**src/rtl/vend_pkg.sv**
```systemverilog
`default_nettype none
// ============================================================================
// Module   : vend_pkg
// Purpose  : Shared types and constants for the vending controller: FSM state
//            encoding, coin_code encoding, coin value lookup and default
//            product prices.
// Ports    : none (package)
// Revision : 1.0 - initial release
// ============================================================================
package vend_pkg;

    typedef enum logic [1:0] {
        ST_IDLE   = 2'd0,
        ST_CREDIT = 2'd1,
        ST_VEND   = 2'd2,
        ST_CHANGE = 2'd3
    } state_t;

    localparam logic [1:0] COIN_1       = 2'd0;
    localparam logic [1:0] COIN_2       = 2'd1;
    localparam logic [1:0] COIN_5       = 2'd2;
    localparam logic [1:0] COIN_INVALID = 2'd3;

    localparam int DEFAULT_PRICE_A = 2;
    localparam int DEFAULT_PRICE_B = 3;

    localparam logic [4:0] MAX_TOTAL = 5'd15;

    // Face value of a coin in credit units; the invalid code is worth nothing.
    function automatic logic [3:0] coin_value(input logic [1:0] code);
        logic [3:0] value;
        case (code)
            COIN_1:  value = 4'd1;
            COIN_2:  value = 4'd2;
            COIN_5:  value = 4'd5;
            default: value = 4'd0;
        endcase
        return value;
    endfunction

endpackage : vend_pkg
`default_nettype wire

```
**src/rtl/vend_timer.sv**
```systemverilog
`default_nettype none
// ============================================================================
// Module   : vend_timer
// Purpose  : Idle timer for the credit timeout. Counts cycles while run is
//            high, returns to zero on clear, and flags expired during the
//            TIMEOUT_CYCLES-th consecutive run cycle.
// Ports    : clk     - rising-edge clock
//            reset   - asynchronous active-high reset
//            clear   - synchronous count clear (has priority over run)
//            run     - count this cycle as idle
//            expired - terminal count reached in this cycle (combinational)
// Revision : 1.0 - initial release
// ============================================================================
module vend_timer #(
    parameter int TIMEOUT_CYCLES = 1000
) (
    input  logic clk,
    input  logic reset,
    input  logic clear,
    input  logic run,
    output logic expired
);

    localparam int         CNT_W    = $clog2(TIMEOUT_CYCLES + 1);
    localparam logic [CNT_W-1:0] LAST_CNT = CNT_W'(TIMEOUT_CYCLES - 1);

    logic [CNT_W-1:0] count;

    always_ff @(posedge clk or posedge reset) begin
        if (reset) begin
            count <= '0;
        end else if (clear) begin
            count <= '0;
        end else if (run && (count != LAST_CNT)) begin
            count <= count + 1'b1;
        end
    end

    // The count value equals the number of idle cycles already seen, so the
    // cycle in which it reaches LAST_CNT is the TIMEOUT_CYCLES-th idle cycle.
    assign expired = run && !clear && (count == LAST_CNT);

endmodule : vend_timer
`default_nettype wire

```
**src/rtl/vend_ctrl.sv**
```systemverilog
`default_nettype none
// ============================================================================
// Module   : vend_ctrl
// Purpose  : Coin-operated vending controller. Accumulates credit, vends
//            product A or B, returns change through a req/ack dispenser
//            handshake and handles customer refunds.
// Config   : define VEND_TIMEOUT_EN to enable an automatic refund after
//            TIMEOUT_CYCLES idle cycles in CREDIT (instantiates vend_timer).
// Ports    : clk, reset           - clock, asynchronous active-high reset
//            coin_valid/coin_code - coin strobe and denomination
//            sel_a/sel_b          - product select requests
//            refund_req           - customer cancel
//            change_ack           - dispenser has paid change_amt
//            total                - current credit
//            vend_a/vend_b        - one-cycle dispense strobes
//            change_req/change_amt- dispenser request and amount
//            coin_reject, deny    - one-cycle status pulses
//            busy                 - high in VEND and CHANGE
// Revision : 1.0 - initial release
// ============================================================================
module vend_ctrl
    import vend_pkg::*;
#(
    parameter int PRICE_A        = DEFAULT_PRICE_A,
    parameter int PRICE_B        = DEFAULT_PRICE_B,
    parameter int TIMEOUT_CYCLES = 1000
) (
    input  logic       clk,
    input  logic       reset,
    input  logic       coin_valid,
    input  logic [1:0] coin_code,
    input  logic       sel_a,
    input  logic       sel_b,
    input  logic       refund_req,
    input  logic       change_ack,
    output logic [3:0] total,
    output logic       vend_a,
    output logic       vend_b,
    output logic       change_req,
    output logic [3:0] change_amt,
    output logic       coin_reject,
    output logic       deny,
    output logic       busy
);

    localparam logic [3:0] PRICE_A_U = 4'(PRICE_A);
    localparam logic [3:0] PRICE_B_U = 4'(PRICE_B);

    state_t     state,       state_nxt;
    logic       vend_phase,  vend_phase_nxt;   // 0: strobe pending, 1: strobe out
    logic       vend_is_b,   vend_is_b_nxt;
    logic [3:0] total_nxt;
    logic       change_req_nxt;
    logic [3:0] change_amt_nxt;
    logic       vend_a_nxt, vend_b_nxt;
    logic       coin_reject_nxt, deny_nxt;

    logic [4:0] coin_sum;
    logic       coin_fits;
    logic [3:0] sel_price;
    logic [3:0] vend_price;
    logic [3:0] remainder;
    logic [3:0] total_post;
    logic       timeout;
    logic       activity;

    assign coin_sum   = {1'b0, total} + {1'b0, coin_value(coin_code)};
    assign coin_fits  = (coin_code != COIN_INVALID) && (coin_sum <= MAX_TOTAL);
    // A has fixed priority over B when both selects are high.
    assign sel_price  = sel_a ? PRICE_A_U : PRICE_B_U;
    assign vend_price = vend_is_b ? PRICE_B_U : PRICE_A_U;
    assign remainder  = total - vend_price;
    assign activity   = coin_valid || sel_a || sel_b || refund_req;

`ifdef VEND_TIMEOUT_EN
    logic timer_run;

    assign timer_run = (state == ST_CREDIT) && !activity;

    vend_timer #(
        .TIMEOUT_CYCLES (TIMEOUT_CYCLES)
    ) u_timer (
        .clk     (clk),
        .reset   (reset),
        .clear   (!timer_run),
        .run     (timer_run),
        .expired (timeout)
    );
`else
    if (TIMEOUT_CYCLES < 1) begin : g_timeout_param_check
        $error("TIMEOUT_CYCLES must be at least 1");
    end

    assign timeout = 1'b0;
`endif

    always_ff @(posedge clk or posedge reset) begin
        if (reset) begin
            state       <= ST_IDLE;
            vend_phase  <= 1'b0;
            vend_is_b   <= 1'b0;
            total       <= 4'd0;
            change_req  <= 1'b0;
            change_amt  <= 4'd0;
            vend_a      <= 1'b0;
            vend_b      <= 1'b0;
            coin_reject <= 1'b0;
            deny        <= 1'b0;
        end else begin
            state       <= state_nxt;
            vend_phase  <= vend_phase_nxt;
            vend_is_b   <= vend_is_b_nxt;
            total       <= total_nxt;
            change_req  <= change_req_nxt;
            change_amt  <= change_amt_nxt;
            vend_a      <= vend_a_nxt;
            vend_b      <= vend_b_nxt;
            coin_reject <= coin_reject_nxt;
            deny        <= deny_nxt;
        end
    end

    always_comb begin
        state_nxt       = state;
        vend_phase_nxt  = vend_phase;
        vend_is_b_nxt   = vend_is_b;
        total_nxt       = total;
        change_req_nxt  = change_req;
        change_amt_nxt  = change_amt;
        vend_a_nxt      = 1'b0;
        vend_b_nxt      = 1'b0;
        coin_reject_nxt = 1'b0;
        deny_nxt        = 1'b0;
        total_post      = total;

        case (state)
            ST_IDLE, ST_CREDIT: begin
                if (coin_valid) begin
                    if (coin_fits) begin
                        total_post = coin_sum[3:0];
                    end else begin
                        coin_reject_nxt = 1'b1;
                    end
                end
                total_nxt = total_post;
                state_nxt = (total_post == 4'd0) ? ST_IDLE : ST_CREDIT;

                // The select is judged on the credit held before any coin
                // arriving in the same cycle; the coin is still banked.
                if (sel_a || sel_b) begin
                    if ((state == ST_CREDIT) && (total >= sel_price)) begin
                        state_nxt      = ST_VEND;
                        vend_phase_nxt = 1'b0;
                        vend_is_b_nxt  = !sel_a;
                    end else begin
                        deny_nxt = 1'b1;
                    end
                end else if ((state == ST_CREDIT) && (refund_req || timeout)) begin
                    state_nxt      = ST_CHANGE;
                    change_req_nxt = 1'b1;
                    change_amt_nxt = total_post;
                end
            end

            ST_VEND: begin
                coin_reject_nxt = coin_valid;
                if (!vend_phase) begin
                    vend_phase_nxt = 1'b1;
                    vend_a_nxt     = !vend_is_b;
                    vend_b_nxt     = vend_is_b;
                end else begin
                    // Credit is debited as the strobe cycle ends.
                    total_nxt = remainder;
                    if (remainder == 4'd0) begin
                        state_nxt = ST_IDLE;
                    end else begin
                        state_nxt      = ST_CHANGE;
                        change_req_nxt = 1'b1;
                        change_amt_nxt = remainder;
                    end
                end
            end

            ST_CHANGE: begin
                coin_reject_nxt = coin_valid;
                if (change_ack) begin
                    state_nxt      = ST_IDLE;
                    total_nxt      = 4'd0;
                    change_req_nxt = 1'b0;
                    change_amt_nxt = 4'd0;
                end
            end

            default: begin
                state_nxt = ST_IDLE;
            end
        endcase
    end

    assign busy = (state == ST_VEND) || (state == ST_CHANGE);

endmodule : vend_ctrl
`default_nettype wire

```
**config.mk**
```make
export PLATFORM = ihp-sg13g2
export DESIGN_NAME = vend_ctrl
export DESIGN_NICKNAME = d
export VERILOG_FILES = /design/src/rtl/vend_pkg.sv /design/src/rtl/vend_timer.sv /design/src/rtl/vend_ctrl.sv
export SDC_FILE = /design/constraint.sdc
export NUM_CORES = 1
export LEC_CHECK = 0
export BUFFER_PORTS_ARGS = -buffer_cell sg13g2_buf_1
export CAP_MARGIN = 10
export CORE_AREA = 24 24 87 90
export CTS_BUF_LIST = sg13g2_buf_4 sg13g2_buf_8 sg13g2_buf_16
export CTS_CLUSTER_DIAMETER = 100
export CTS_CLUSTER_SIZE = 5
export DETAILED_ROUTE_END_ITERATION = 7
export DIE_AREA = 0 0 111 114
export GPL_TIMING_DRIVEN = 0
export HOLD_SLACK_MARGIN = 0.08
export PLACE_DENSITY = 0.81
export RECOVER_POWER = 50
export SYNTH_ARGS = -nofsm -noshare
export SYNTH_HDL_FRONTEND = slang
export SYNTH_HIERARCHICAL = 1
export SYNTH_SLANG_ARGS = --single-unit
```
**constraint.sdc**
```tcl
create_clock -name clk -period 2.5 [get_ports clk]
set_input_delay 0.5 -clock clk [delete_from_list [all_inputs] [get_ports clk]]
set_output_delay 0.5 -clock clk [all_outputs]
set_load 0.02 [all_outputs]
```
Yosys cells after proc, flatten, opt, wreduce, memory -nomap -nowiden. Cells that the tools add are included. Widths: inputs -> output; s select.

Flip-flop bits (word level): 17. Output and inout bits: 14. Bits of input ports: 9.

Reduce and logical (&&, ||, !) cells: 18. Magnitude comparators: 2. Multiplexer cells: 41. $add $sub $neg: 2. Eq/ne operators: 13.

Operators by type and width (number): $mux 4 (9); $pmux 4 s3 (2); $mux 1 (19); $ne 2x2->1 const B (8); $mux 2 (6); $pmux 3 s3 (1); $logic_not 4->1 (2); $eq 2x2->1 const B (3); $pmux 2 s3 (1); $reduce_and 3->1 (2); $add 4x4->5 (1); $le 5x4->1 const B (1); $reduce_and 5->1 (1); $eq 2x1->1 const B (2); $ge 4x2->1 (1); $logic_not 2->1 (2); $pmux 1 s2 (2); $reduce_or 2->1 (2); $sub 4x2->4 (1); $logic_and 1x1->1 (3); $pmux 1 s3 (1); $logic_not 1->1 (2); $logic_or 1x1->1 (2); $reduce_and 2->1 (1); $reduce_bool 2->1 (1).

Depth between registers and ports, before layout. Gate-level depths: netlist (run 1).

Depth after elaboration: 13. Mapped depth: 7. Gate-level depth less buffers: 5.

Worst setup path before layout (run 1). No wires, ideal clock.

Kind: input to register. From: input port coin_code[1]. To: register change_amt[1]. Data arrival time: 1138 ps. Data required time: 2382 ps. Library setup time: 118 ps. Path slack: 1244 ps. Path buffers: 1. Cell stages on the path: 6. Cells stage by stage: buf_8 -> nand2_1 -> a221oi_1 -> o21ai_1 -> a22oi_1 -> mux2_1.

Longest elaborated chain between the ends: 11.

RTL lines: start: declaration (RTL line vend_ctrl.sv:31) `input logic [1:0] coin_code,`; $eq 2x2->1, or another cell as far along (RTL line vend_pkg.sv:32) `case (code)`; $pmux 3 s3 (RTL line vend_pkg.sv:32); $add 4x4->5 (RTL line vend_ctrl.sv:67) `assign coin_sum = {1'b0, total} + {1'b0, coin_value(coin_code)};`; $le 5x4->1 (RTL line vend_ctrl.sv:68) `assign coin_fits = (coin_code != COIN_INVALID) && (coin_sum <= MAX_TOTAL);`; $logic_and 1x1->1 (RTL line vend_ctrl.sv:68); $mux 4 * (RTL line vend_ctrl.sv:139) `if (coin_fits) begin`; $mux 4 * (RTL line vend_ctrl.sv:138) `if (coin_valid) begin`; $mux 4 * (RTL line vend_ctrl.sv:136) `case (state)`; $mux 4 * (RTL line vend_ctrl.sv:158) `end else if ((state == ST_CREDIT) && (refund_req || timeout)) begin`; $mux 4 * (RTL line vend_ctrl.sv:150) `if (sel_a || sel_b) begin`; $pmux 4 s3 * (RTL line vend_ctrl.sv:136); end signal: assignment (RTL line vend_ctrl.sv:115) `change_amt <= change_amt_nxt;`; end: declaration (RTL line vend_ctrl.sv:40) `output logic [3:0] change_amt,`.

Every way passes the cells marked *; elsewhere a longest branch is shown, timed or not. The select of a mux whose other input is x is not followed. A chain may end at the register's enable or synchronous reset.

Worst setup path after layout (run 1). Same ends and word-level chain as after synthesis.

==> qor.yml, run 1 <==
p_per_area_mw_per_mm2: 594.6
tightest_slew_ns: 0.2776
synth_seq_cells: 17
min_from: "change_amt[0]"
vias: 1257
clk_path_buf_depth: 2
dp_slack_ns: 0.8528
clock.fmax_mhz: 673.4
cts_htree_levels: 2
hold_viol: 0
power_mw: 1.517
clock_sinks: 17
cap_violations: 0
numPortBuffers: 22
wl_per_cell_um: 24.90
startpoint: "coin_code[1]"
setup_viol: 0
avgViaCountPerCell: 6.513
cts_resized: 0
yosysSeqAreaShare: 0.3735
wl_metal3_um: 2075
core_mm2: 0.003803
rsz0062_at_grt: "no"
initial_core_util: 0.5864
chipWidth_um: 111
critPathKind: "input port to flop"
drive_gt1_frac: 0.08808
skew_ns: 0.003862
hold_class: "flop to flop"
synth_ff_type: "dfrbpq_1"
fin_crit_sh: 0.5940
cts_setup_buffers: 0
crit_arrival_ns: 1.56
yosysTopAreaCellShare: 0.3735
dpl.hpwl_um: 3889
required_ns: 2.57
cp-end-kind: "flop"
final_nets: 201
cts_root_buf: "buf_4"
drtAntennaViolNets: 0
synth_top_area_cell: "dfrbpq_1"
syn_avg_cell_area_um2: 14.67
cts_tree: "done"
cts_buffers: 5
syn_to_final_growth_pct: 14.40
taps: 0
period_needed_ns: 1.485
crit-reg2reg-launch: "state[0]"
cp_max_fo: 8
syn_inst: 152
drt-metal2-wl_um: 2402
yosysWarnings: 3
syn_nets: 161
grtUsageTotal: 0.05464
grt_pass1_wl_um: 7682
status: "completed"
drtIter0Drc: 89
grt_max_degree: 9
cp-start-kind: "input port"
yosys-top-cells-area: "dfrbpq_1 37%, o21ai_1 7.3%, a21oi_1 4.9%"
grt_overflow_total: 0
cts_hold_buf: 0
fill_cells: 206
syn_area_mm2: 0.002230
grt_pass1_vias: 1228
peakVddDrop_mv: 7.924
leakage_nw: 89.95
relSlewSlack: 0.8893
num_rows: 16
diodes: 0
path_clk_slew_ns: 0.04
wl_metal4_um: 328
io_pins: 23
top_layer: "Metal4"
dieArea_mm2: 0.01265
die_h_um: 114
antenna_found_initial: 0
slew_violations: 0
drc: 0
setup_tns_ns: 0
drt-total-wl_um: 4806
fanout_violations: 0
layout_setup_ws_ns: 1.015
clkLatencyLatePin_ns: 0.18
synth_cell_type_count: 29
gp_congestion: 0.5018
drtPass1Iterations: 4
[worst max-delay path, cell delays in order]
cell and delay, ns:
buf_1 0.08, buf_8 0.08, buf_1 0.15, nand2_1 0.09, a221oi_1 0.28, o21ai_1 0.16, a22oi_1 0.11, mux2_1 0.11
[metrics by stage]
stage / cell area (µm²) / hold WS [ns] / instances / util
after global routing: 2551 / 0.3056 / 193 / 0.6708
final: 2551 / 0.2930 / 193 / 0.6708
after detailed placement: 2469 / 0.2804 / 185 / 0.6493
after floorplan: 2230 / 0.2614 / 152 / -
after CTS: 2558 / 0.2918 / 193 / 0.6727
after global placement: 2390 / 0.2773 / 174 / 0.6283
[final cells by class]
cell class | instances | area (µm²) | share of cell area
Multi-Input combinational cell | 113 | 1136 | 0.4452
Sequential cell | 17 | 832.8 | 0.3265
Timing Repair Buffer | 33 | 239.5 | 0.09388
Buffer | 11 | 194.1 | 0.07610
Clock buffer | 5 | 72.58 | 0.02845
Inverter | 11 | 59.88 | 0.02347
Clock inverter | 3 | 16.33 | 0.006401
[synthesized netlist by cell type (all sizes together), types with 2 or more instances]
cell type / instances
o21ai: 18
dfrbpq: 17
a21oi: 12
nand2: 12
buf: 11
inv: 11
nor2: 9
nand2b: 8
nor3: 7
a221oi: 6
a22oi: 6
and2: 6
mux2: 5
nand3: 5
and3: 4
or3: 4
nor2b: 3
nand3b: 2
or2: 2
[power by group]
| group | total [mW] | internal [mW] | switching, mW |
|---|---|---|---|
| clock | 0.140 | 0.0769 | 0.0631 |
| combinational | 0.772 | 0.342 | 0.430 |
| sequential | 0.605 | 0.547 | 0.0584 |
| total | 1.52 | 0.965 | 0.552 |
[worst paths after layout]
path,to,slack [ns],cells after the start
max,change_amt[1],1.01,8
min,change_amt[0],0.29,2
max reg2reg,change_amt[3],1.11,7
min reg2reg,change_amt[0],0.29,2
max in group asynchronous,change_amt[3],1.36,4
min in group asynchronous,vend_phase,0.56,2
[layer usage]
metal,track usage,vias up
Metal1,-,632
Metal2,0.1465,564
Metal3,0.08099,61
Metal4,0,0
Metal5,0,-
[logic make-up (layout without fill, tap and decap cells)]
kind of cell / after synthesis / after routing / synth area share
DFF: 17 / 17 / 0.3735
buffers and inverters: 22 / 63 / 0.1172
AOI/OAI and AO/OA: 43 / 43 / 0.1960
and+or+nand+nor: 65 / 65 / 0.2726
muxes: 5 / 5 / 0.04069
[flip-flops by register name (all words and copies together) (netlist names)]
name	count
change_amt	4
total	4
state	2
change_req	1
coin_reject	1
deny	1
vend_a	1
vend_b	1
vend_is_b	1
vend_phase	1
[placed cells by master (no fill, tap or decap)]
cell type      netlist  layout
buf_1                0      34
o21ai_1             18      18
dfrbpq_1            17      17
inv_1               11      14
nand2_1             12      12
a21oi_1             12      12
nor2_1               8       8
nor3_1               7       7
nand2b_1             7       7
buf_4                4       7
a221oi_1             6       6
and2_1               6       6
a22oi_1              6       6
mux2_1               5       5
nand3_1              5       5
or3_1                4       4
and3_1               4       4
buf_2                3       3
buf_8                3       3
nor2b_1              3       3
nand3b_1             2       2
buf_16               1       1
dlygate4sd2_1        0       1
nand2b_2             1       1
nor2_2               1       1
and4_1               1       1
or2_2                1       1
or2_1                1       1
a21o_1               1       1
nand4_1              1       1
nor4_1               1       1
(Power assumes the default switching activity.)
==> run 2, diff against run 1 <==
--- a/config.mk
+++ b/config.mk
@@ -5,6 +5,7 @@
 export SDC_FILE = /design/constraint.sdc
 export NUM_CORES = 1
 export LEC_CHECK = 0
+export ABC_AREA = 1
 export BUFFER_PORTS_ARGS = -buffer_cell sg13g2_buf_1
 export CAP_MARGIN = 10
 export CORE_AREA = 24 24 87 90
@@ -15,7 +16,7 @@
 export DIE_AREA = 0 0 111 114
 export GPL_TIMING_DRIVEN = 0
 export HOLD_SLACK_MARGIN = 0.08
-export PLACE_DENSITY = 0.81
+export PLACE_DENSITY = 0.74
 export RECOVER_POWER = 50
 export SYNTH_ARGS = -nofsm -noshare
 export SYNTH_HDL_FRONTEND = slang
==> constraint.sdc (replaced) <==
create_clock -name clk -period 1.3 [get_ports clk]
set_input_delay 0.26 -clock clk [delete_from_list [all_inputs] [get_ports clk]]
set_output_delay 0.26 -clock clk [all_outputs]
set_load 0.02 [all_outputs]
==> run 2 against run 1 <==
Clock power increased by 96%. Worst hold slack got worse by 0.017 ns. Utilization decreased by 8.7 points. First-iteration DRC count increased by 51%. Setup slack got worse by 0.95 ns. Clock skew decreased by 0.00067 ns. Via count decreased by 23%. Final cell count decreased by 9.3%. Non-clock buffer count decreased by 8. Synthesized area decreased by 17%. Sequential power increased by 93%. Power increased by 71%.
==> qor.yml, run 2 <==
status: "completed"
fanout_violations: 0
num_rows: 16
io_pins: 23
rrSetupSlack_ns: 0.07
peakVddDrop_mv: 12.41
diodes: 0
final_common_cell: "buf_1"
gp_congestion: 0.5072
dieArea_mm2: 0.01265
grt_pass1_wl_um: 5846
layout_setup_ws_ns: 0.06781
drtAntennaViolNets: 0
syn_area_mm2: 0.001849
cts_tree: "done"
dpl.hpwl_um: 2919
dp_slack_ns: -0.1044
cap_violations: 0
cts_root_buf: "buf_4"
syn_nets: 142
initial_core_util: 0.4862
cp-start-kind: "flop"
min_path_cells: 1
min_from: "vend_is_b"
crit-reg2reg-launch: "state[1]"
path_clk_slew_ns: 0.04
wl_per_cell_um: 21.34
taps: 0
r2r-end: "change_amt[1]"
syn_to_final_growth_pct: 20.02
min_to: "vend_a"
cts_buffers: 5
leakage_nw: 109.4
synth_most_common_cell: "nand2_1"
syn_avg_cell_area_um2: 13.90
clkLatencyLatePin_ns: 0.18
fin_cells: 175
cts_htree_levels: 2
grt_pass1_vias: 989
yosysTopAreaCellShare: 0.4505
p_per_area_mw_per_mm2: 1169
grtUsageTotal: 0.04248
grt_max_degree: 9
period_needed_ns: 1.232
drtPass1Iterations: 4
drt-total-wl_um: 3734
cts_hold_buf: 0
slew_violations: 0
chipWidth_um: 111
rsz0062_at_grt: "yes"
antenna_found_initial: 0
numPortBuffers: 22
dp.cells: 159
synth_cell_type_count: 24
drtIter0Drc: 134
avgViaCountPerCell: 5.520
crit_arrival_ns: 1.30
synth_seq_cells: 17
yosysSeqAreaShare: 0.4505
hold_viol: 0
reg.largest.list: "change_amt: 4 flops, total: 4 flops, state: 2 flops"
critPathKind: "flop to flop"
multiInputGateArea_um2: 849.1
core_mm2: 0.003803
final_nets: 183
ff2ff_path_depth: 8
drc: 0
drive_gt1_frac: 0.1829
final_cell_mix: "31 x buf_1, 23 x nand2_1, 18 x inv_1"
synth_top_area_cell: "dfrbpq_1"
clk_path_buf_depth: 2
hold_class: "flop to flop"
cp_max_fo: 8
yosysWarnings: 3
cp-end-kind: "flop"
ys_top_cells_by_count: "25 x nand2_1, 17 x dfrbpq_1, 17 x inv_1"
relSlewSlack: 0.9091
syn_inst: 133
tightest_slew_ns: 0.2280
clock_sinks: 17
fin_crit_sh: 0.9478
setup_viol: 0
clock.fmax_mhz: 811.6
yosys-top-cells-area: "dfrbpq_1 45%, nand2_1 9.8%, nor2_1 5.9%"
required_ns: 1.37
die_h_um: 114
vias: 966
fill_cells: 216
grt_overflow_total: 0
synth_ff_type: "dfrbpq_1"
regArea_um2: 838.3
skew_ns: 0.003191
==> run 2: cell count changes after synthesis, sizes merged, moves of 4 or more <==
cell,previous run,this run
a21oi,12,5
a221oi,6,0
a22oi,6,1
and2,6,0
and3,4,0
buf,11,2
inv,11,23
nand2,12,28
nand2b,8,2
nor2,9,17
o21ai,18,11
or3,4,0
==> run 2: metrics by stage <==
stage | setup TNS [ns] | util | cell area, µm² | hold WS, ns | total power, mW
2_1_floorplan | 0 | - | 1849 | 0.2443 | 1.928
3_3_place_gp | -0.1104 | 0.5281 | 2009 | 0.2632 | 2.176
3_5_place_dp | -0.5368 | 0.5358 | 2038 | 0.2638 | 2.223
4_1_cts | 0 | 0.5635 | 2143 | 0.2810 | 2.529
5_1_grt | -0.1372 | 0.5835 | 2219 | 0.2965 | 2.786
6_report | 0 | 0.5835 | 2219 | 0.2764 | 2.594
==> run 2: cell type report <==
class	instances	area share
plain buffers	2	0.01717
clock buffers	5	0.03271
inverters	23	0.06623
repair buffers	34	0.1161
clock inverters	3	0.007359
flip-flops and latches	17	0.3778
multi-input cells	91	0.3827
==> run 2: worst max path at each step <==
stage	startpoint	endpoint	slack [ns]	cells after the start
after floorplan	total[0]	state[0]	0.14	13
after global placement	coin_code[0]	state[0]	-0.06	14
after detailed placement	coin_code[0]	state[0]	-0.10	14
after CTS	total[0]	state[0]	0.02	13
after global routing	total[1]	state[0]	-0.05	13
final	state[1]	change_amt[1]	0.07	8
==> run 2: cells by family after synthesis <==
kind of cell / count (synthesis) / synth area share
and+or+nand+nor: 67 / 0.3072
DFF: 17 / 0.4505
xor gates and xnor gates: 2 / 0.01570
muxes: 3 / 0.02944
AOI/OAI and AO/OA: 19 / 0.1011
buffers and inverters: 25 / 0.09617
==> run 2: metal layers <==
| layer | part of all wire | vias to the layer above | GRT usage | wire length, µm |
|---|---|---|---|---|
| Metal3 | 0.45 | 25 | 0.07019 | 1676 |
| Metal2 | 0.52 | 415 | 0.1041 | 1941 |
| Metal1 | - | 526 | - | - |
| Metal5 | 0 | - | 0 | 0 |
| Metal4 | 0.031 | 0 | 0 | 116 |
==> run 2: power breakdown <==
group,total (mW),internal (mW),switching [mW]
Sequential,1.17,1.06,0.108
Combinational,1.15,0.468,0.686
Clock,0.275,0.148,0.127
Total,2.59,1.67,0.921
==> run 2: what timing repair did <==
action / in CTS / in global routing
setup endpoints to repair: 8 / 10
setup buffers: 2 / 6
resized for setup: 1 / 12
pin swaps: 2 / 7
==> run 2: worst max-delay path, cell delays in order (launching register included) <==
cell      delay, ns
dfrbpq_1       0.19
buf_8          0.08
buf_4          0.09
inv_2          0.06
nand4_1        0.20
nand2_1        0.08
nand3_1        0.14
inv_2          0.10
mux2_1         0.18
